This design was run with modified .lib files in place of the original ASAP7 PDK's. Gate delays, capacitances and power were changed (see the excerpt below), so these are not the results of the original ASAP7. The PDK's .lef, .gds and wire RC files are unchanged.

### src/rtl/argmax_pkg.sv
// Shared types and helpers for the streaming argmax block and its
// comparator.
package argmax_pkg;

  typedef enum logic [1:0] {
    S_IDLE,
    S_ACC,
    S_HOLD
  } state_t;

  function automatic int idx_width(input int n);
    return (n < 2) ? 1 : $clog2(n);
  endfunction

  localparam int N_MAX_DEF = 16;
  localparam int LEN_W_DEF = idx_width(N_MAX_DEF) + 1;

  typedef logic [LEN_W_DEF-1:0] len_t;

endpackage

### src/rtl/argmax_cmp.sv
// Update-enable for a running maximum. take is high when cand should
// replace cur.
module argmax_cmp #(
  parameter int W        = 8,
  parameter bit SIGNED   = 1'b0,
  parameter bit TIE_LAST = 1'b0
) (
  input  logic [W-1:0] cand,
  input  logic [W-1:0] cur,
  output logic         take
);

  logic gt;
  logic eq;

  generate
    if (SIGNED) begin : g_sgn
      assign gt = $signed(cand) > $signed(cur);
    end else begin : g_uns
      assign gt = cand > cur;
    end
  endgenerate

  assign eq   = cand == cur;
  assign take = gt | (TIE_LAST & eq);

endmodule

### src/rtl/argmax_stream.sv
// Streaming argmax: one element per cycle in, one held
// max/index/length result out per vector.
module argmax_stream
  import argmax_pkg::*;
#(
  parameter int W        = 8,
  parameter int N_MAX    = 16,
  parameter int IDX_W    = idx_width(N_MAX),
  parameter bit SIGNED   = 1'b0,
  parameter bit TIE_LAST = 1'b0
) (
  input  logic             clk,
  input  logic             rst_n,
  input  logic             in_valid,
  output logic             in_ready,
  input  logic [W-1:0]     in_data,
  input  logic             in_last,
  output logic             out_valid,
  input  logic             out_ready,
  output logic [W-1:0]     out_max,
  output logic [IDX_W-1:0] out_idx,
  output logic [IDX_W:0]   out_len,
  output logic             out_ovf
);

  localparam logic [IDX_W:0] LAST_CNT = (IDX_W+1)'(N_MAX - 1);
  localparam logic [IDX_W:0] ONE      = (IDX_W+1)'(1);

  state_t           state;
  logic [W-1:0]     max_q;
  logic [IDX_W-1:0] idx_q;
  logic [IDX_W:0]   cnt_q;
  logic             ovf_q;
  logic             vld_q;
  logic             take;

  argmax_cmp #(
    .W        (W),
    .SIGNED   (SIGNED),
    .TIE_LAST (TIE_LAST)
  ) u_cmp (
    .cand (in_data),
    .cur  (max_q),
    .take (take)
  );

  assign in_ready  = state != S_HOLD;
  assign out_valid = vld_q;
  assign out_max   = max_q;
  assign out_idx   = idx_q;
  assign out_len   = cnt_q;
  assign out_ovf   = ovf_q;

  always_ff @(posedge clk or negedge rst_n) begin
    if (!rst_n) begin
      state <= S_IDLE;
      max_q <= '0;
      idx_q <= '0;
      cnt_q <= '0;
      ovf_q <= 1'b0;
      vld_q <= 1'b0;
    end else begin
      unique case (state)
        S_IDLE: begin
          if (in_valid) begin
            max_q <= in_data;
            idx_q <= '0;
            cnt_q <= ONE;
            ovf_q <= 1'b0;
            if (in_last) begin
              state <= S_HOLD;
              vld_q <= 1'b1;
            end else begin
              state <= S_ACC;
            end
          end
        end
        S_ACC: begin
          if (in_valid) begin
            if (take) begin
              max_q <= in_data;
              idx_q <= cnt_q[IDX_W-1:0];
            end
            cnt_q <= cnt_q + ONE;
            // in_last wins over the length limit
            if (in_last) begin
              state <= S_HOLD;
              vld_q <= 1'b1;
              ovf_q <= 1'b0;
            end else if (cnt_q == LAST_CNT) begin
              state <= S_HOLD;
              vld_q <= 1'b1;
              ovf_q <= 1'b1;
            end
          end
        end
        S_HOLD: begin
          if (out_ready) begin
            state <= S_IDLE;
            vld_q <= 1'b0;
          end
        end
        default: begin
          state <= S_IDLE;
          vld_q <= 1'b0;
        end
      endcase
    end
  end

endmodule

### config.mk
export PLATFORM = asap7
export DESIGN_NAME = argmax_stream
export DESIGN_NICKNAME = d
export VERILOG_FILES = /design/src/rtl/argmax_pkg.sv /design/src/rtl/argmax_cmp.sv /design/src/rtl/argmax_stream.sv
export SDC_FILE = /design/constraint.sdc
export NUM_CORES = 1
export LEC_CHECK = 0
export BC_NLDM_LIB_FILES = /design/modified/asap7sc7p5t_AO_RVT_FF_nldm_211120.lib /design/modified/asap7sc7p5t_INVBUF_RVT_FF_nldm_220122.lib /design/modified/asap7sc7p5t_OA_RVT_FF_nldm_211120.lib /design/modified/asap7sc7p5t_SIMPLE_RVT_FF_nldm_211120.lib /design/modified/asap7sc7p5t_SEQ_RVT_FF_nldm_220123.lib
export BUFFER_PORTS_ARGS = -buffer_cell BUFx2_ASAP7_75t_R
export CORE_ASPECT_RATIO = 0.6
export CORE_MARGIN = 1
export CORE_UTILIZATION = 40
export CORNER = BC
export DETAILED_ROUTE_END_ITERATION = 10
export GPL_ROUTABILITY_DRIVEN = 0
export GPL_TIMING_DRIVEN = 0
export SKIP_CTS_REPAIR_TIMING = 1
export SYNTH_ARGS = -nofsm -noshare
export SYNTH_HDL_FRONTEND = slang
export SYNTH_SLANG_ARGS = --single-unit
### constraint.sdc
# times in ps, capacitances in fF
create_clock -name clk -period 490 [get_ports clk]
set_clock_uncertainty 20 [all_clocks]
set_input_delay 73.5 -clock clk [delete_from_list [all_inputs] [get_ports clk]]
set_output_delay 73.5 -clock clk [all_outputs]
set_load 2 [all_outputs]
### asap7_excerpts/config.mk
# From asap7/config.mk (excerpt)
# The design's config.mk overrides what is set with ?=.
export DONT_USE_CELLS          = *x1p*_ASAP7* *xp*_ASAP7*
export DONT_USE_CELLS          += SDF* ICG*
export IO_PLACER_H             ?= M4
export IO_PLACER_V             ?= M5
export MIN_ROUTING_LAYER       ?= M2
export MIN_CLK_ROUTING_LAYER   ?= M4
export MAX_ROUTING_LAYER       ?= M7
### asap7_excerpts/tech.lef
# From asap7/lef/asap7_tech_1x_201209.lef (excerpt)
LAYER M2
  TYPE ROUTING ;
  DIRECTION HORIZONTAL ;
  WIDTH 0.018 ;
  PITCH 0.045 0.036 ;
END M2
LAYER M3
  TYPE ROUTING ;
  DIRECTION VERTICAL ;
  PITCH 0.036 ;
  WIDTH 0.018 ;
END M3
LAYER M4
  TYPE ROUTING ;
  DIRECTION HORIZONTAL ;
  PITCH 0.048 ;
  WIDTH 0.024 ;
END M4
LAYER M5
  TYPE ROUTING ;
  DIRECTION VERTICAL ;
  PITCH 0.048 ;
  WIDTH 0.024 ;
END M5
LAYER M6
  TYPE ROUTING ;
  DIRECTION HORIZONTAL ;
  PITCH 0.064 ;
  WIDTH 0.032 ;
END M6
LAYER M7
  TYPE ROUTING ;
  DIRECTION VERTICAL ;
  PITCH 0.064 ;
  WIDTH 0.032 ;
  TYPE ROUTING ;
  DIRECTION VERTICAL ;
END M7
# From asap7/lef/asap7sc7p5t_28_R_1x_220121a.lef (excerpt)
SITE asap7sc7p5t
  CLASS CORE ;
  SIZE 0.054 BY 0.270 ;
END asap7sc7p5t
### asap7_excerpts/setRC.tcl
# From asap7/setRC.tcl (excerpt)
# Resistance in kohm and capacitance in fF, per um of wire. Final timing uses extracted values instead.
set_layer_rc -layer M2 -resistance 4.62311E-02 -capacitance 1.84542E-01
set_layer_rc -layer M3 -resistance 3.63251E-02 -capacitance 1.53955E-01
set_layer_rc -layer M4 -resistance 2.03083E-02 -capacitance 1.89434E-01
set_layer_rc -layer M5 -resistance 1.93005E-02 -capacitance 1.71593E-01
set_layer_rc -layer M6 -resistance 1.18619E-02 -capacitance 1.76146E-01
set_layer_rc -layer M7 -resistance 1.25311E-02 -capacitance 1.47030E-01
set_wire_rc -signal -resistance 3.23151E-02 -capacitance 1.73323E-01
set_wire_rc -clock -resistance 5.13971E-02 -capacitance 1.44549E-01
### asap7_excerpts/modified/cells.lib
/* Modified .lib (not the original ASAP7 values) */
/* Excerpt of the modified library that the flow read. Cells: for some kinds of gate, the type with
   the most total area after synthesis (run 1). Some cells of the worst setup path after layout (run
   1) are included. Delay tables are given for some arcs of that path, cut to the rows and columns
   near its slews and loads. Where several tables fit an arc's edges, the slowest sets its delay;
   tables that set no delay on this path are left out. The other tables are samples, cut to their
   first index points. All files have the units and conditions of the first. Everything else is left
   out. */
/* /design/modified/asap7sc7p5t_AO_RVT_FF_nldm_211120.lib (modified) */
library (asap7sc7p5t_AO_RVT_FF_nldm_211120) {
  delay_model : table_lookup;
  capacitive_load_unit (1,ff);
  leakage_power_unit : "1pW";
  time_unit : "1ps";
  voltage_unit : "1V";
  nom_voltage : 0.77;
  lu_table_template (delay_template_7x7_x1) {
    variable_1 : input_net_transition;
    variable_2 : total_output_net_capacitance;
  }
  power_lut_template (power_template_7x7_x1) {
    variable_1 : input_transition_time;
    variable_2 : total_output_net_capacitance;
  }
  cell (AO21x2_ASAP7_75t_R) {
    area : 0.10206;
    pin (Y) {
      direction : output;
      function : "(A1 * A2) + (B)";
      max_capacitance : 92.16;
      timing () {
        related_pin : "A1";
        timing_sense : positive_unate;
        timing_type : combinational;
        cell_fall (delay_template_7x7_x1) {
          index_1 ("40, 80, 160");
          index_2 ("2.88, 5.76, 11.52");
          values ( \
            "25.9107, 29.5469, 35.8781", \
            "32.305, 36.0647, 42.4708", \
            "41.4241, 45.3452, 51.8946" \
          );
        }
      }
    }
    pin (A1) {
      direction : input;
      capacitance : 0.731169;
    }
    pin (A2) {
      direction : input;
      capacitance : 0.749958;
    }
    pin (B) {
      direction : input;
      capacitance : 0.750257;
    }
  }
  cell (AOI211x1_ASAP7_75t_R) {
    area : 0.17496;
    leakage_power () {
      value : 19.2689;
    }
    pin (Y) {
      direction : output;
      function : "(!A1 * !B * !C) + (!A2 * !B * !C)";
      max_capacitance : 46.08;
      internal_power () {
        related_pin : "C";
        when : "(!A1 * !A2 * !B)";
        rise_power (power_template_7x7_x1) {
          index_1 ("5, 10");
          index_2 ("0.72, 1.44");
          values ( \
            "0.521517, 0.53061", \
            "0.509883, 0.516059" \
          );
        }
      }
    }
    pin (A1) {
      direction : input;
      capacitance : 1.08061;
    }
    pin (A2) {
      direction : input;
      capacitance : 1.17646;
    }
    pin (B) {
      direction : input;
      capacitance : 1.15059;
    }
    pin (C) {
      direction : input;
      capacitance : 1.25042;
    }
  }
  cell (AOI21x1_ASAP7_75t_R) {
    area : 0.11664;
    pin (Y) {
      direction : output;
      function : "(!A1 * !B) + (!A2 * !B)";
      max_capacitance : 23.04;
      timing () {
        related_pin : "A2";
        timing_sense : negative_unate;
        timing_type : combinational;
        cell_rise (delay_template_7x7_x1) {
          index_1 ("10, 20");
          index_2 ("0.36, 0.72, 1.44");
          values ( \
            "6.75603, 7.63465, 9.27664", \
            "8.17359, 9.20852, 11.1056" \
          );
        }
      }
    }
    pin (A1) {
      direction : input;
      capacitance : 1.46295;
    }
    pin (A2) {
      direction : input;
      capacitance : 1.28593;
    }
    pin (B) {
      direction : input;
      capacitance : 1.46511;
    }
  }
}
/* /design/modified/asap7sc7p5t_INVBUF_RVT_FF_nldm_220122.lib (modified) */
library (asap7sc7p5t_INVBUF_RVT_FF_nldm_211120) {
  lu_table_template (delay_template_7x7_x1) {
    variable_1 : input_net_transition;
    variable_2 : total_output_net_capacitance;
  }
  power_lut_template (power_template_7x7_x1) {
    variable_1 : input_transition_time;
    variable_2 : total_output_net_capacitance;
  }
  cell (BUFx12f_ASAP7_75t_R) {
    area : 0.26244;
    pin (Y) {
      direction : output;
      function : "A";
      max_capacitance : 368.64;
      timing () {
        related_pin : "A";
        timing_sense : positive_unate;
        timing_type : combinational;
        cell_fall (delay_template_7x7_x1) {
          index_1 ("5, 10, 20");
          index_2 ("5.76, 11.52, 23.04");
          values ( \
            "12.9871, 14.8388, 17.9283", \
            "14.6861, 16.5392, 19.6521", \
            "17.8766, 19.744, 22.8753" \
          );
        }
      }
    }
    pin (A) {
      direction : input;
      capacitance : 2.5237;
    }
  }
  cell (BUFx6f_ASAP7_75t_R) {
    area : 0.1458;
    leakage_power () {
      value : 101.763;
    }
    pin (Y) {
      direction : output;
      function : "A";
      max_capacitance : 184.32;
    }
    pin (A) {
      direction : input;
      capacitance : 1.29317;
    }
  }
  cell (INVx1_ASAP7_75t_R) {
    area : 0.04374;
    leakage_power () {
      value : 13.0465;
    }
    pin (Y) {
      direction : output;
      function : "!A";
      max_capacitance : 46.08;
      timing () {
        related_pin : "A";
        timing_sense : negative_unate;
        timing_type : combinational;
        cell_rise (delay_template_7x7_x1) {
          index_1 ("5, 10");
          index_2 ("0.72, 1.44, 2.88");
          values ( \
            "3.55216, 4.90282, 7.54763", \
            "4.56302, 6.05296, 8.68586" \
          );
        }
      }
      internal_power () {
        related_pin : "A";
        rise_power (power_template_7x7_x1) {
          index_1 ("5, 10");
          index_2 ("0.72, 1.44, 2.88");
          values ( \
            "0.167042, 0.172038, 0.176137", \
            "0.160833, 0.163839, 0.166883" \
          );
        }
      }
    }
    pin (A) {
      direction : input;
      capacitance : 0.881994;
    }
  }
}
/* /design/modified/asap7sc7p5t_OA_RVT_FF_nldm_211120.lib (modified) */
library (asap7sc7p5t_OA_RVT_FF_nldm_211120) {
  lu_table_template (delay_template_7x7_x1) {
    variable_1 : input_net_transition;
    variable_2 : total_output_net_capacitance;
  }
  cell (OA21x2_ASAP7_75t_R) {
    area : 0.10206;
    leakage_power () {
      value : 61.5644;
    }
    pin (Y) {
      direction : output;
      function : "(A1 * B) + (A2 * B)";
      max_capacitance : 92.16;
    }
    pin (A1) {
      direction : input;
      capacitance : 0.797681;
    }
    pin (A2) {
      direction : input;
      capacitance : 0.836552;
    }
    pin (B) {
      direction : input;
      capacitance : 0.820854;
    }
  }
  cell (OAI21x1_ASAP7_75t_R) {
    area : 0.11664;
    pin (Y) {
      direction : output;
      function : "(!A1 * !A2) + (!B)";
      max_capacitance : 46.08;
      timing () {
        related_pin : "B";
        timing_sense : negative_unate;
        timing_type : combinational;
        when : "(!A1 * A2)";
        cell_fall (delay_template_7x7_x1) {
          index_1 ("10, 20, 40");
          index_2 ("11.52, 23.04, 46.08");
          values ( \
            "36.5004, 64.6926, 121.094", \
            "40.162, 68.3752, 124.803", \
            "47.7587, 75.8965, 132.226" \
          );
        }
      }
    }
    pin (A1) {
      direction : input;
      capacitance : 1.59858;
    }
    pin (A2) {
      direction : input;
      capacitance : 1.39181;
    }
    pin (B) {
      direction : input;
      capacitance : 1.77877;
    }
  }
}
/* /design/modified/asap7sc7p5t_SIMPLE_RVT_FF_nldm_211120.lib (modified) */
library (asap7sc7p5t_SIMPLE_RVT_FF_nldm_250407) {
  lu_table_template (delay_template_7x7) {
    variable_1 : input_net_transition;
    variable_2 : total_output_net_capacitance;
  }
  cell (AND2x2_ASAP7_75t_R) {
    area : 0.08748;
    cell_leakage_power : 58.4893;
    leakage_power () {
      value : 58.4893;
    }
    pin (Y) {
      direction : output;
      function : "(A * B)";
      max_capacitance : 92.16;
    }
    pin (A) {
      direction : input;
      capacitance : 0.746496;
    }
    pin (B) {
      direction : input;
      capacitance : 0.761655;
    }
  }
  cell (AND4x2_ASAP7_75t_R) {
    area : 0.11664;
    pin (Y) {
      direction : output;
      function : "(A * B * C * D)";
      max_capacitance : 92.16;
      timing () {
        related_pin : "D";
        timing_sense : positive_unate;
        timing_type : combinational;
        cell_rise (delay_template_7x7) {
          index_1 ("10, 20");
          index_2 ("2.88, 5.76");
          values ( \
            "25.9619, 30.5417", \
            "26.8595, 31.4376" \
          );
        }
      }
    }
    pin (A) {
      direction : input;
      capacitance : 0.867039;
    }
    pin (B) {
      direction : input;
      capacitance : 0.810007;
    }
    pin (C) {
      direction : input;
      capacitance : 0.807004;
    }
    pin (D) {
      direction : input;
      capacitance : 0.830409;
    }
  }
  cell (MAJx2_ASAP7_75t_R) {
    area : 0.13122;
    cell_leakage_power : 52.9532;
    leakage_power () {
      value : 52.9532;
    }
    pin (Y) {
      direction : output;
      function : "(A * B) + (A * C) + (B * C)";
      max_capacitance : 92.16;
      timing () {
        related_pin : "A";
        timing_sense : positive_unate;
        timing_type : combinational;
        cell_rise (delay_template_7x7) {
          index_1 ("5, 10");
          index_2 ("1.44, 2.88, 5.76");
          values ( \
            "11.8895, 13.729, 16.8758", \
            "12.9229, 14.7595, 17.8986" \
          );
        }
      }
    }
    pin (A) {
      direction : input;
      capacitance : 0.627085;
    }
    pin (B) {
      direction : input;
      capacitance : 1.18816;
    }
    pin (C) {
      direction : input;
      capacitance : 1.02321;
    }
  }
  cell (NAND2x1_ASAP7_75t_R) {
    area : 0.08748;
    cell_leakage_power : 51.116;
    leakage_power () {
      value : 51.116;
    }
    pin (Y) {
      direction : output;
      function : "(!A) + (!B)";
      max_capacitance : 46.08;
      timing () {
        related_pin : "A";
        timing_sense : negative_unate;
        timing_type : combinational;
        cell_rise (delay_template_7x7) {
          index_1 ("5, 10, 20");
          index_2 ("0.72, 1.44, 2.88");
          values ( \
            "9.07328, 11.4159, 15.9697", \
            "10.991, 13.3476, 17.9324", \
            "14.3843, 17.1884, 21.9539" \
          );
        }
      }
    }
    pin (A) {
      direction : input;
      capacitance : 1.41346;
    }
    pin (B) {
      direction : input;
      capacitance : 1.41552;
    }
  }
  cell (NOR2x1_ASAP7_75t_R) {
    area : 0.08748;
    cell_leakage_power : 20.6428;
    leakage_power () {
      value : 20.6428;
    }
    pin (Y) {
      direction : output;
      function : "(!A * !B)";
      max_capacitance : 46.08;
      timing () {
        related_pin : "A";
        timing_sense : negative_unate;
        timing_type : combinational;
        cell_rise (delay_template_7x7) {
          index_1 ("5, 10, 20");
          index_2 ("0.72, 1.44");
          values ( \
            "7.00172, 8.95111", \
            "8.25938, 10.271", \
            "9.87965, 12.278" \
          );
        }
      }
    }
    pin (A) {
      direction : input;
      capacitance : 1.1657;
    }
    pin (B) {
      direction : input;
      capacitance : 1.18148;
    }
  }
  cell (OR3x1_ASAP7_75t_R) {
    area : 0.08748;
    cell_leakage_power : 37.8595;
    leakage_power () {
      value : 37.8595;
    }
    pin (Y) {
      direction : output;
      function : "(A) + (B) + (C)";
      max_capacitance : 46.08;
      timing () {
        related_pin : "A";
        timing_sense : positive_unate;
        timing_type : combinational;
        cell_rise (delay_template_7x7) {
          index_1 ("5, 10");
          index_2 ("0.72, 1.44, 2.88");
          values ( \
            "6.49059, 7.84297, 10.3778", \
            "7.40493, 8.75901, 11.2987" \
          );
        }
      }
    }
    pin (A) {
      direction : input;
      capacitance : 0.732138;
    }
    pin (B) {
      direction : input;
      capacitance : 0.686769;
    }
    pin (C) {
      direction : input;
      capacitance : 0.72382;
    }
  }
  cell (TIEHIx1_ASAP7_75t_R) {
    area : 0.04374;
    cell_leakage_power : 0.596744;
    leakage_power () {
      value : 0.596744;
    }
    pin (H) {
      direction : output;
      function : "1";
    }
  }
  cell (XOR2x1_ASAP7_75t_R) {
    area : 0.17496;
    pin (Y) {
      direction : output;
      function : "(A * !B) + (!A * B)";
      max_capacitance : 46.08;
      timing () {
        related_pin : "A";
        timing_sense : positive_unate;
        timing_type : combinational;
        when : "!B";
        cell_rise (delay_template_7x7) {
          index_1 ("40, 80");
          index_2 ("0.72, 1.44");
          values ( \
            "20.7926, 22.9243", \
            "25.0949, 27.2307" \
          );
        }
      }
    }
    pin (A) {
      direction : input;
      capacitance : 2.22759;
    }
    pin (B) {
      direction : input;
      capacitance : 2.22297;
    }
  }
  cell (XOR2x2_ASAP7_75t_R) {
    area : 0.16038;
    cell_leakage_power : 85.1688;
    leakage_power () {
      value : 85.1688;
    }
    pin (Y) {
      direction : output;
      function : "(A * !B) + (!A * B)";
      max_capacitance : 92.16;
    }
    pin (A) {
      direction : input;
      capacitance : 1.30453;
    }
    pin (B) {
      direction : input;
      capacitance : 1.41708;
    }
  }
}
/* /design/modified/asap7sc7p5t_SEQ_RVT_FF_nldm_220123.lib (modified) */
library (asap7sc7p5t_SEQ_RVT_FF_nldm_220123) {
  lu_table_template (delay_template_7x7) {
    variable_1 : input_net_transition;
    variable_2 : total_output_net_capacitance;
  }
  power_lut_template (passive_power_template_7x1) {
    variable_1 : input_transition_time;
  }
  cell (DFFASRHQNx1_ASAP7_75t_R) {
    area : 0.37908;
    leakage_power () {
      value : 129.656;
    }
    pin (QN) {
      direction : output;
      function : "IQN";
      max_capacitance : 46.08;
      timing () {
        related_pin : "CLK";
        timing_sense : non_unate;
        timing_type : rising_edge;
        cell_rise (delay_template_7x7) {
          index_1 ("20, 40");
          index_2 ("5.76, 11.52");
          values ( \
            "63.8333, 81.3167", \
            "67.9966, 85.4729" \
          );
        }
      }
    }
    pin (CLK) {
      direction : input;
      capacitance : 0.699381;
      internal_power () {
        when : "(!D * !RESETN * !SETN * !QN)";
        rise_power (passive_power_template_7x1) {
          index_1 ("5, 10, 20");
          values ( \
            "0.42147, 0.415372, 0.409465" \
          );
        }
      }
    }
    pin (D) {
      direction : input;
      capacitance : 0.866566;
    }
    pin (RESETN) {
      direction : input;
      capacitance : 1.11604;
    }
    pin (SETN) {
      direction : input;
      capacitance : 1.6186;
    }
    ff (IQN,IQNN) {
      clear : "!SETN";
      clocked_on : "CLK";
      next_state : "!D";
      preset : "!RESETN";
    }
  }
}
The following results are with the modified .lib, not the original.
Use of the excerpt's cells after synthesis (run 1)
- instances and area (cell type ; number ; area (um2)):
    DFFASRHQNx1 ; 21 ; 7.961
    AOI211x1 ; 8 ; 1.400
    AOI21x1 ; 9 ; 1.050
    INVx1 ; 23 ; 1.006
    XOR2x2 ; 4 ; 0.642
    NAND2x1 ; 7 ; 0.612
    BUFx6f ; 4 ; 0.583
    XOR2x1 ; 3 ; 0.525
    OA21x2 ; 4 ; 0.408
    AND2x2 ; 4 ; 0.350
    NOR2x1 ; 4 ; 0.350
    OAI21x1 ; 3 ; 0.350
    OR3x1 ; 4 ; 0.350
    BUFx12f ; 1 ; 0.262
    MAJx2 ; 2 ; 0.262
    AND4x2 ; 1 ; 0.117
    AO21x2 ; 1 ; 0.102
    TIEHIx1 ; 1 ; 0.044
    types not in the excerpt (14) ; 33 ; 3.689
    all cells ; 137 ; 20.062

Cell delays on the worst setup path of the routed design (run 1)
Loads are pin plus wire capacitance. Wire resistance can move a delay away from a plain table lookup.
- kind: flip-flop to flip-flop
- launch clock arrival: 39.5 ps
- arc by arc (cell type ; timing arc ; edges ; input wire delay (ps) ; input slew (ps) ; output load (fF) ; arc delay (ps)):
    DFFASRHQNx1 ; CLK -> QN ; rise -> rise ; 0.0 ; 33.6 ; 6.55 ; 68.7
    XOR2x1 ; A -> Y ; rise -> rise ; 0.8 ; 52.5 ; 1.00 ; 22.9
    AND4x2 ; D -> Y ; rise -> rise ; 0.1 ; 18.9 ; 5.19 ; 30.1
    OAI21x1 ; B -> Y ; rise -> fall ; 0.6 ; 21.0 ; 12.07 ; 41.2
    AO21x2 ; A1 -> Y ; fall -> fall ; 1.2 ; 74.3 ; 3.95 ; 32.7
    BUFx12f ; A -> Y ; fall -> fall ; 0.1 ; 14.1 ; 12.50 ; 17.1
    AOI21x1 ; A2 -> Y ; fall -> rise ; 3.5 ; 15.3 ; 1.05 ; 9.3
- arrival: 268.0 ps
- required time: 496.1 ps
- slack: 228.1 ps

The following results are with the modified .lib, not the original.
==> results of run 1 <==
registers in the layout, summed over array words and instances (netlist names):
name,count
state,2
out_ovf,1
out_max,8
out_valid,1
out_len,5
out_idx,4
layout make-up:
type                       count  area share [%]
buffer                        10           4.988
clock buffer                   4           1.366
inverter                      23           4.097
multi-input combinational     82           40.02
sequential                    21           32.42
tap                           40           4.751
tie                           21           3.741
timing repair buffer          29           8.610
where the power goes:
part | switching, uW | internal, uW | total [uW] | leakage, uW
clock | 24.2 | 20.5 | 44.7 | 0.0000890
sequential | 16.5 | 92.2 | 109 | 0.00162
combinational | 69.5 | 87.3 | 157 | 0.00430
total | 110 | 200 | 310 | 0.00601
through the flow:
step,setup WS (ps),utilization [%],total power [uW],instances,hold slack [ps]
finish,228.1,50.12,310.1,230,21.74
global route,219.9,50.12,320.3,230,20.60
CTS,229.7,50.12,312.7,230,21.14
detailed placement,204.0,49.43,268.9,226,22.44
global placement,205.2,49.43,267.4,226,22.22
floorplan,229.2,-,234.0,157,21.04
routing by layer:
layer	up-vias	share of wire [%]	global-route usage, %
M5	0	3.4	1.368
M4	18	8.8	2.968
M2	732	45	13.13
M6	0	0	0
M7	-	0	0
M3	63	43	9.775
M1	547	-	-
placed cells by master, fill, tap and decap left out, drive strengths merged, types with 3 or more instances in the layout:
master     synthesis  layout
AND2               4       4
DFFASRHQN         21      21
AOI211             8       8
BUF               10      43
AO21               7       7
INV               23      23
OA21               4       4
TIEHI              1      21
OR3                4       4
OAI21              3       3
NOR2               4       4
NAND2              7       7
XOR2               7       7
AO32               6       6
AOI21              9       9
cell families after synthesis:
| family | count (synthesis) | share of synthesized area (%) |
|---|---|---|
| AOI/OAI and AO/OA | 43 | 27.54 |
| xor gates and xnor gates | 9 | 7.413 |
| adders and majority gates | 2 | 1.308 |
| buffers and inverters | 33 | 11.12 |
| DFF | 21 | 39.68 |
| other | 1 | 0.2180 |
| and+or+nand+nor | 28 | 12.72 |
critical path, delay by kind of cell, from the launching register on:
family          cells  cell delay, ps
compound gates      3              83
flops               1              69
xor+xnor            1              23
buf+inv             1              17
simple gates        1              30
worst max-delay path by stage:
stage / start / to / cells after the start
2_1_floorplan: in_data[5] / out_idx[1] / 7
3_3_place_gp: in_data[7] / out_max[1] / 7
3_5_place_dp: in_data[7] / out_max[0] / 7
4_1_cts: out_max[4] / out_max[0] / 6
5_1_grt: out_max[4] / out_max[0] / 6
6_report: out_max[4] / out_max[0] / 6
==> flow_metrics.env, run 1 <==
export IMPL_cp_cell_sequence="XOR2x1, AND4x2, OAI21x1, AO21x2, BUFx12f, AOI21x1"
export IMPL_grt_setup_unrepaired="false"
export IMPL_vias=1360
export IMPL_cts_sinks=21
export IMPL_yosys_warnings=1
export IMPL_cts_max_level=1
export IMPL_r2r_end="out_max[0]"
export IMPL_route_detailed_wl_per_inst_um=1.535
export IMPL_holdPathEnd="out_max[6]"
export IMPL_port_buffers=29
export IMPL_dr_wl_m4_um=31
export IMPL_min_path_type="primary input to flop"
export IMPL_initial_core_util_pct=40.95
export IMPL_max_stage_delay_ps=69
export IMPL_hp_start="in_data[6]"
export IMPL_syn_area_per_cell_um2=0.1464
export IMPL_reg2reg_from="out_max[4]"
export IMPL_area_growth_pct=22.38
export IMPL_drt_initial_drc_count=19
export IMPL_ys_flop_type="DFFASRHQNx1"
export IMPL_clockBufferDepth=2
export IMPL_clkLatencyLatePin_ps=40
export IMPL_synth_area_top_cells="DFFASRHQNx1 40%, AOI211x1 7.0%, AOI21x1 5.2%"
export IMPL_drcViolationCount=0
export IMPL_final_seq_area_um2=7.961
export IMPL_dieWidth_um=11.14
export IMPL_final_area_um2=24.55
export IMPL_synth_cells=137
export IMPL_slew_headroom_pct=69.63
export IMPL_fin_nets=204
export IMPL_ys_seq_area_share_pct=39.68
export IMPL_ys_seq_elements=21
export IMPL_crit_slowest_cell="DFFASRHQNx1"
export IMPL_die_area_um2=83.40
export IMPL_endpoint_kind="flop"
export IMPL_power_density_nw_per_um2=12630
export IMPL_dr_pass1_iters=2
export IMPL_path_max_fanout=10
export IMPL_status="complete, no violations"
export IMPL_hold_depth=3
export IMPL_grt_max_degree=22
export IMPL_synthArstFlopShare_pct=100.0
export IMPL_grt_remaining_overflow=0
export IMPL_setup_viol=0
export IMPL_hpwlAfterDp_um=290.4
export IMPL_drv_slew=0
export IMPL_via_per_inst=5.913
export IMPL_crit_type="flop to flop"
export IMPL_routed_wl_um=353
export IMPL_grt_use_total_pct=5.516
export IMPL_hold_viol=0
export IMPL_setup_tns_ps=0
export IMPL_tightest_slew_ps=97.18
export IMPL_synth_commonest_cells="23 x INVx1, 21 x DFFASRHQNx1, 9 x AOI21x1, 8 x AOI211x1, 7 x NAND2x1"
export IMPL_cts_root_buf="BUFx2"
export IMPL_reg2reg_depth=6
export IMPL_drive_gt1_share_pct=35.26
export IMPL_antenna_left=0
export IMPL_fillers=267
export IMPL_synth_cell_type_count=32
export IMPL_grt_pass1_vias=1362
export IMPL_yosysTopAreaCell="DFFASRHQNx1"
export IMPL_worst_ep_arrival_time_ps=268
export IMPL_p_leak_uw=0.006005
export IMPL_r2r_setup_slack_ps=228
export IMPL_fmax_mhz=3818
export IMPL_cts_tree="built"
export IMPL_die_h_um=7.485
export IMPL_clk_pin_slew_ps=34
export IMPL_vdd_drop_max_v=0.003248
export IMPL_m3_wirelength_um=152
export IMPL_cap_violations=0
export IMPL_grt_pass1_wl_um=595
export IMPL_synth_top_area_share_pct=39.68
export IMPL_dpl_cell_area_um2=24.22
export IMPL_cp_required_ps=496
export IMPL_diodes=0
export IMPL_period_share_pct=53.46
export IMPL_yosysMostFrequentCell="INVx1"
export IMPL_final_min_clock_period_ps=261.9
export IMPL_drt_m2_wl_um=158
export IMPL_core_area_um2=48.99
export IMPL_rows=20
export IMPL_multi_input_area_um2=9.827
export IMPL_critPathLaunchType="flop"
export IMPL_cts_buffers=3
export IMPL_top_level_ports=33
export IMPL_syn_area_um2=20.06
(Power assumes the default switching activity.)
==> inputs of run 2 (changes only) <==
ABC_AREA = 1   (was not set)
clock period = 222 ps   (was 490 ps; I/O delays follow)
The following results are with the modified .lib, not the original.
==> flow_metrics.env, run 2 <==
export IMPL_status="finished, violations left"
export IMPL_violations="setup timing"
export IMPL_hold_viol=0
export IMPL_grt_use_total_pct=5.733
export IMPL_synth_cell_type_count=28
export IMPL_cts_max_level=1
export IMPL_grt_pass1_wl_um=653
export IMPL_grt_setup_unrepaired="true"
export IMPL_final_min_clock_period_ps=235.3
export IMPL_fillers=305
export IMPL_dieWidth_um=11.55
export IMPL_dr_wl_m4_um=37
export IMPL_worst_ep_arrival_time_ps=245
export IMPL_critPathLaunchType="flop"
export IMPL_via_per_inst=5.441
export IMPL_vdd_drop_max_v=0.01474
export IMPL_syn_area_um2=21.89
export IMPL_diodes=0
export IMPL_cts_sinks=21
export IMPL_instances_no_fill=297
export IMPL_yosysTopAreaCell="DFFASRHQNx1"
export IMPL_synth_top_area_share_pct=36.38
export IMPL_grt_remaining_overflow=0
export IMPL_routed_wl_um=428
export IMPL_cp_required_ps=232
export IMPL_clockBufferDepth=2
export IMPL_drt_initial_drc_count=33
export IMPL_p_leak_uw=0.008013
export IMPL_drv_slew=0
export IMPL_cap_violations=0
export IMPL_m3_wirelength_um=182
export IMPL_vias=1616
export IMPL_top_level_ports=33
export IMPL_endpoint_kind="flop"
export IMPL_layout_common_cells="49 x BUFx2, 41 x INVx1, 21 x DFFASRHQNx1, 21 x TIEHIx1, 20 x AOI21x1"
export IMPL_die_area_um2=89.26
export IMPL_synth_area_top_cells="DFFASRHQNx1 36%, AOI21x1 11%, INVx1 8.2%"
export IMPL_final_seq_area_um2=7.961
export IMPL_slew_headroom_pct=69.90
export IMPL_rows=20
export IMPL_fin_nets=271
export IMPL_drcViolationCount=0
export IMPL_cts_root_buf="BUFx2"
export IMPL_port_buffers=32
export IMPL_setup_tns_ps=-144.7
export IMPL_ys_seq_area_share_pct=36.38
export IMPL_syn_area_per_cell_um2=0.1303
export IMPL_dpl_cell_area_um2=26.23
export IMPL_area_growth_pct=34.57
export IMPL_clkLatencyLatePin_ps=41
export IMPL_min_path_type="primary input to flop"
export IMPL_path_max_fanout=5
export IMPL_synthArstFlopShare_pct=100.0
export IMPL_multi_input_area_um2=10.86
export IMPL_fin_hold_ws_ps=1.699
export IMPL_yosys_warnings=1
export IMPL_ys_seq_elements=21
export IMPL_fin_ws_ps=-13.29
export IMPL_core_area_um2=51.32
export IMPL_final_area_um2=29.45
export IMPL_power_density_nw_per_um2=49210
export IMPL_clk_pin_slew_ps=36
export IMPL_drive_gt1_share_pct=45.14
export IMPL_yosysMostFrequentCell="INVx1"
export IMPL_setup_viol=12
export IMPL_period_share_pct=106.0
export IMPL_tightest_slew_ps=96.32
export IMPL_synth_cells=168
export IMPL_dr_pass1_iters=3
export IMPL_hpwlAfterDp_um=321.4
export IMPL_fmax_mhz=4250
export IMPL_r2r_setup_slack_ps=-13
export IMPL_antenna_left=0
export IMPL_cts_tree="built"
export IMPL_die_h_um=7.729
export IMPL_ys_flop_type="DFFASRHQNx1"
export IMPL_grt_pass1_vias=1405
export IMPL_grt_max_degree=22
export IMPL_drt_m2_wl_um=190
export IMPL_initial_core_util_pct=42.64
export IMPL_largest_register_ffs=8
export IMPL_cts_buffers=3
export IMPL_routed_top_layer="M5"
export IMPL_route_detailed_wl_per_inst_um=1.441
export IMPL_dp_cells=260
export IMPL_crit_type="flop to flop"
export IMPL_power_uw=1449
export IMPL_layout_commonest_cell="BUFx2"
export IMPL_synth_commonest_cells="41 x INVx1, 21 x DFFASRHQNx1, 20 x AOI21x1, 18 x OR2x2, 8 x NOR3x1"
==> run 2: changes by cell type in the layout (fill, tap and decap cells not counted), sizes merged, moves of 4 or more <==
cell    previous run  this run
AOI21              9        20
AOI211             8         0
INV               23        44
AO21               7         3
OR2                2        19
AO32               6         0
BUF               43        74
NOR3               0         8
OR3                4         0
XOR2               7         0
XNOR2              2         6
==> run 2: logic make-up (layout without fill, tap and decap cells) <==
logic type / after synthesis / in the layout / share of synthesized area (%)
and+or+nand+nor: 55 / 55 / 26.05
buffers and inverters: 49 / 118 / 13.79
AOI/OAI and AO/OA: 32 / 32 / 16.59
DFF: 21 / 21 / 36.38
xor gates and xnor gates: 6 / 6 / 4.597
adders and majority gates: 4 / 4 / 2.398
other: 1 / 21 / 0.1999
==> run 2: area by class of cell <==
cell class	instances	share of cell area [%]
inverter	44	6.980
clock buffer	4	1.139
sequential	21	27.03
tie	21	3.119
timing repair buffer	65	17.72
tap	40	3.960
multi-input combinational	97	36.88
buffer	5	3.168
==> run 2: critical path, stage by stage (launching register included) <==
cell,delay [ps]
DFFASRHQNx1,64
XNOR2x2,29
OR2x2,11
OR2x2,9
AOI21x1,6
OR2x2,11
AOI21x1,10
BUFx12,22
INVx8,5
BUFx12f,14
AOI21x1,8
OR2x2,11
==> run 2: path summary, 6_finish.rpt <==
| check | start | end | cells after the start |
|---|---|---|---|
| worst max-delay path | out_max[2] | out_max[1] | 11 |
| worst min-delay path | in_last | out_ovf | 3 |
| worst max register to register | out_max[2] | out_max[1] | 11 |
| worst min register to register | out_len[2] | out_len[2] | 1 |
| max in group asynchronous | rst_n | out_max[0] | 3 |
| min in group asynchronous | rst_n | out_valid | 3 |
==> run 2: report_power, final <==
group / internal, uW / switching [uW]
logic: 597 / 400
registers: 277 / 73.9
clock network: 45.4 / 56.4
==> run 2: layer usage <==
metal	GRT usage [%]	up-vias
M1	-	664
M2	14.14	849
M3	9.899	80
M4	2.270	23
M5	1.944	0
M6	0	0
M7	0	-
==> run 2: per-stage QoR <==
step / setup WS (ps) / utilization (%)
6_report: -13.29 / 57.39
5_1_grt: -20.62 / 57.39
4_1_cts: -17.59 / 51.76
3_5_place_dp: -13.56 / 51.11
3_3_place_gp: -11.25 / 51.11
2_1_floorplan: -2.235 / -
==> inputs of run 3 (changes only) <==
HOLD_SLACK_MARGIN = 10.0   (was not set)
RECOVER_POWER = 25   (was not set)
The following results are with the modified .lib, not the original.
==> flow_metrics.env, run 3 (synthesis gave the netlist of run 2 again) <==
export IMPL_path_buf_inv=3
export IMPL_dr_pass1_iters=3
export IMPL_reg2reg_depth=11
export IMPL_sw_frac_of_total_pct=36.50
export IMPL_routed_wl_um=437
export IMPL_drive_gt1_share_pct=47.19
export IMPL_instances_no_fill=307
export IMPL_endpoint="out_max[1]"
export IMPL_rows=20
export IMPL_fin_nets=281
export IMPL_hpwlAfterDp_um=321.4
export IMPL_die_area_um2=89.26
export IMPL_dp_cells=260
export IMPL_route_detailed_wl_per_inst_um=1.423
export IMPL_violations="setup timing"
export IMPL_top_level_ports=33
export IMPL_drv_slew=0
export IMPL_vias=1662
export IMPL_dpl_cell_area_um2=26.23
export IMPL_critPathLaunchType="flop"
export IMPL_core_area_um2=51.32
export IMPL_hold_viol=0
export IMPL_reg2reg_from="out_max[2]"
export IMPL_dr_wl_m4_um=39
export IMPL_drt_m2_wl_um=195
export IMPL_cts_sinks=21
export IMPL_tightest_slew_ps=96.19
export IMPL_drt_initial_drc_count=21
export IMPL_power_density_nw_per_um2=48200
export IMPL_cts_root_buf="BUFx2"
export IMPL_crit_cells=11
export IMPL_final_area_um2=30.18
export IMPL_drcViolationCount=0
export IMPL_cp_required_ps=231
export IMPL_status="finished, violations left"
export IMPL_cp_startpoint="out_max[2]"
export IMPL_layout_commonest_cell="BUFx2"
export IMPL_grt_setup_unrepaired="true"
export IMPL_place_ws_ps=-13.56
export IMPL_fin_ws_ps=-13.29
export IMPL_grt_pass1_vias=1405
export IMPL_grt_remaining_overflow=0
export IMPL_largest_register_ffs=8
export IMPL_diodes=0
export IMPL_area_growth_pct=37.91
export IMPL_slew_headroom_pct=69.94
export IMPL_worst_ep_arrival_time_ps=245
export IMPL_antenna_left=0
export IMPL_initial_core_util_pct=42.64
export IMPL_clkLatencyLatePin_ps=40
export IMPL_seq_power_share_pct=24.1
export IMPL_min_path_type="primary input to flop"
export IMPL_cp_cell_sequence="XNOR2x2, OR2x2, OR2x2, AOI21x1, OR2x2, AOI21x1, BUFx12, INVx8, BUFx12f, AOI21x1, OR2x2"
export IMPL_path_max_fanout=5
export IMPL_setup_viol=12
export IMPL_grt_use_total_pct=5.733
export IMPL_crit_type="flop to flop"
export IMPL_cap_violations=0
export IMPL_cts_tree="built"
export IMPL_cp_top_family="flip-flops"
export IMPL_max_stage_delay_ps=64
export IMPL_final_util_pct=58.81
export IMPL_p_leak_uw=0.008183
export IMPL_cts_buffers=3
export IMPL_p_int_uw=923.7
export IMPL_clockBufferDepth=2
export IMPL_r2r_setup_slack_ps=-13
export IMPL_power_switching_uw=531.0
export IMPL_clkPwrFrac_pct=7.0
export IMPL_m3_wirelength_um=184
export IMPL_crit_slowest_cell="DFFASRHQNx1"
export IMPL_combinationalPowerShare_pct=68.9
export IMPL_r2r_end="out_max[1]"
export IMPL_cpMostUsedCell="OR2x2"
export IMPL_dieWidth_um=11.55
export IMPL_clk_pin_slew_ps=36
export IMPL_grt_max_degree=22
export IMPL_setup_tns_ps=-144.1
export IMPL_via_per_inst=5.414
export IMPL_port_buffers=32
export IMPL_die_h_um=7.729
export IMPL_cts_max_level=1
export IMPL_period_share_pct=106.0
export IMPL_grt_pass1_wl_um=653
export IMPL_final_min_clock_period_ps=235.3
export IMPL_layout_common_cells="59 x BUFx2, 41 x INVx1, 21 x DFFASRHQNx1, 21 x TIEHIx1, 20 x AOI21x1"
export IMPL_endpoint_kind="flop"
export IMPL_fmax_mhz=4250
export IMPL_vdd_drop_max_v=0.01440
-- run 3: cell types whose count changed in the layout (fill, tap and decap cells not counted), sizes merged --
cell | previous run | this run
BUF | 74 | 84
-- run 3: final cells by class --
cell class | instances | area [um2]
multi-input combinational | 97 | 10.86
sequential | 21 | 7.961
inverter | 44 | 2.056
clock buffer | 4 | 0.3353
buffer | 5 | 0.9331
tap | 40 | 1.166
tie | 21 | 0.9185
fill | 296 | 21.14
timing repair buffer | 75 | 5.949
-- run 3: metal layers --
metal | track usage [%] | part of all wire, %
M2 | 14.14 | 45
M3 | 9.899 | 42
M4 | 2.270 | 8.9
M5 | 1.944 | 3.9
M6 | 0 | 0
M7 | 0 | 0
-- run 3: stage by stage --
stage / hold WS (ps) / power (uW)
6_report: 12.24 / 1455
4_1_cts: -23.49 / 1284
3_3_place_gp: 22.19 / 1177
5_1_grt: 12.31 / 1496
3_5_place_dp: 22.75 / 1185
2_1_floorplan: -4.618 / 1041
-- run 3: worst min path at each step --
stage                     from          to  slack [ps]  depth (start not counted)
floorplan                rst_n  out_idx[0]          -5                          0
global placement    out_len[2]  out_len[2]          22                          1
detailed placement  out_len[2]  out_len[2]          23                          1
CTS                  out_ready    state[1]         -23                          2
global route        in_data[7]  out_max[7]          12                          5
finish              in_data[7]  out_max[7]          12                          5
-- run 3: tightest hold or removal path: cells and delay by family --
kind | cells | cell delay [ps]
buffers and inverters | 3 | 36
and+or+nand+nor | 2 | 19
-- run 3: power groups by stage --
stage                     clock network (uW)  registers (uW)  logic (uW)
after floorplan                            0             358         683
after global placement                     0             363         814
after detailed placement                   0             365         821
after CTS                                103             359         822
after global routing                     106             356        1030
final                                    102             350        1000
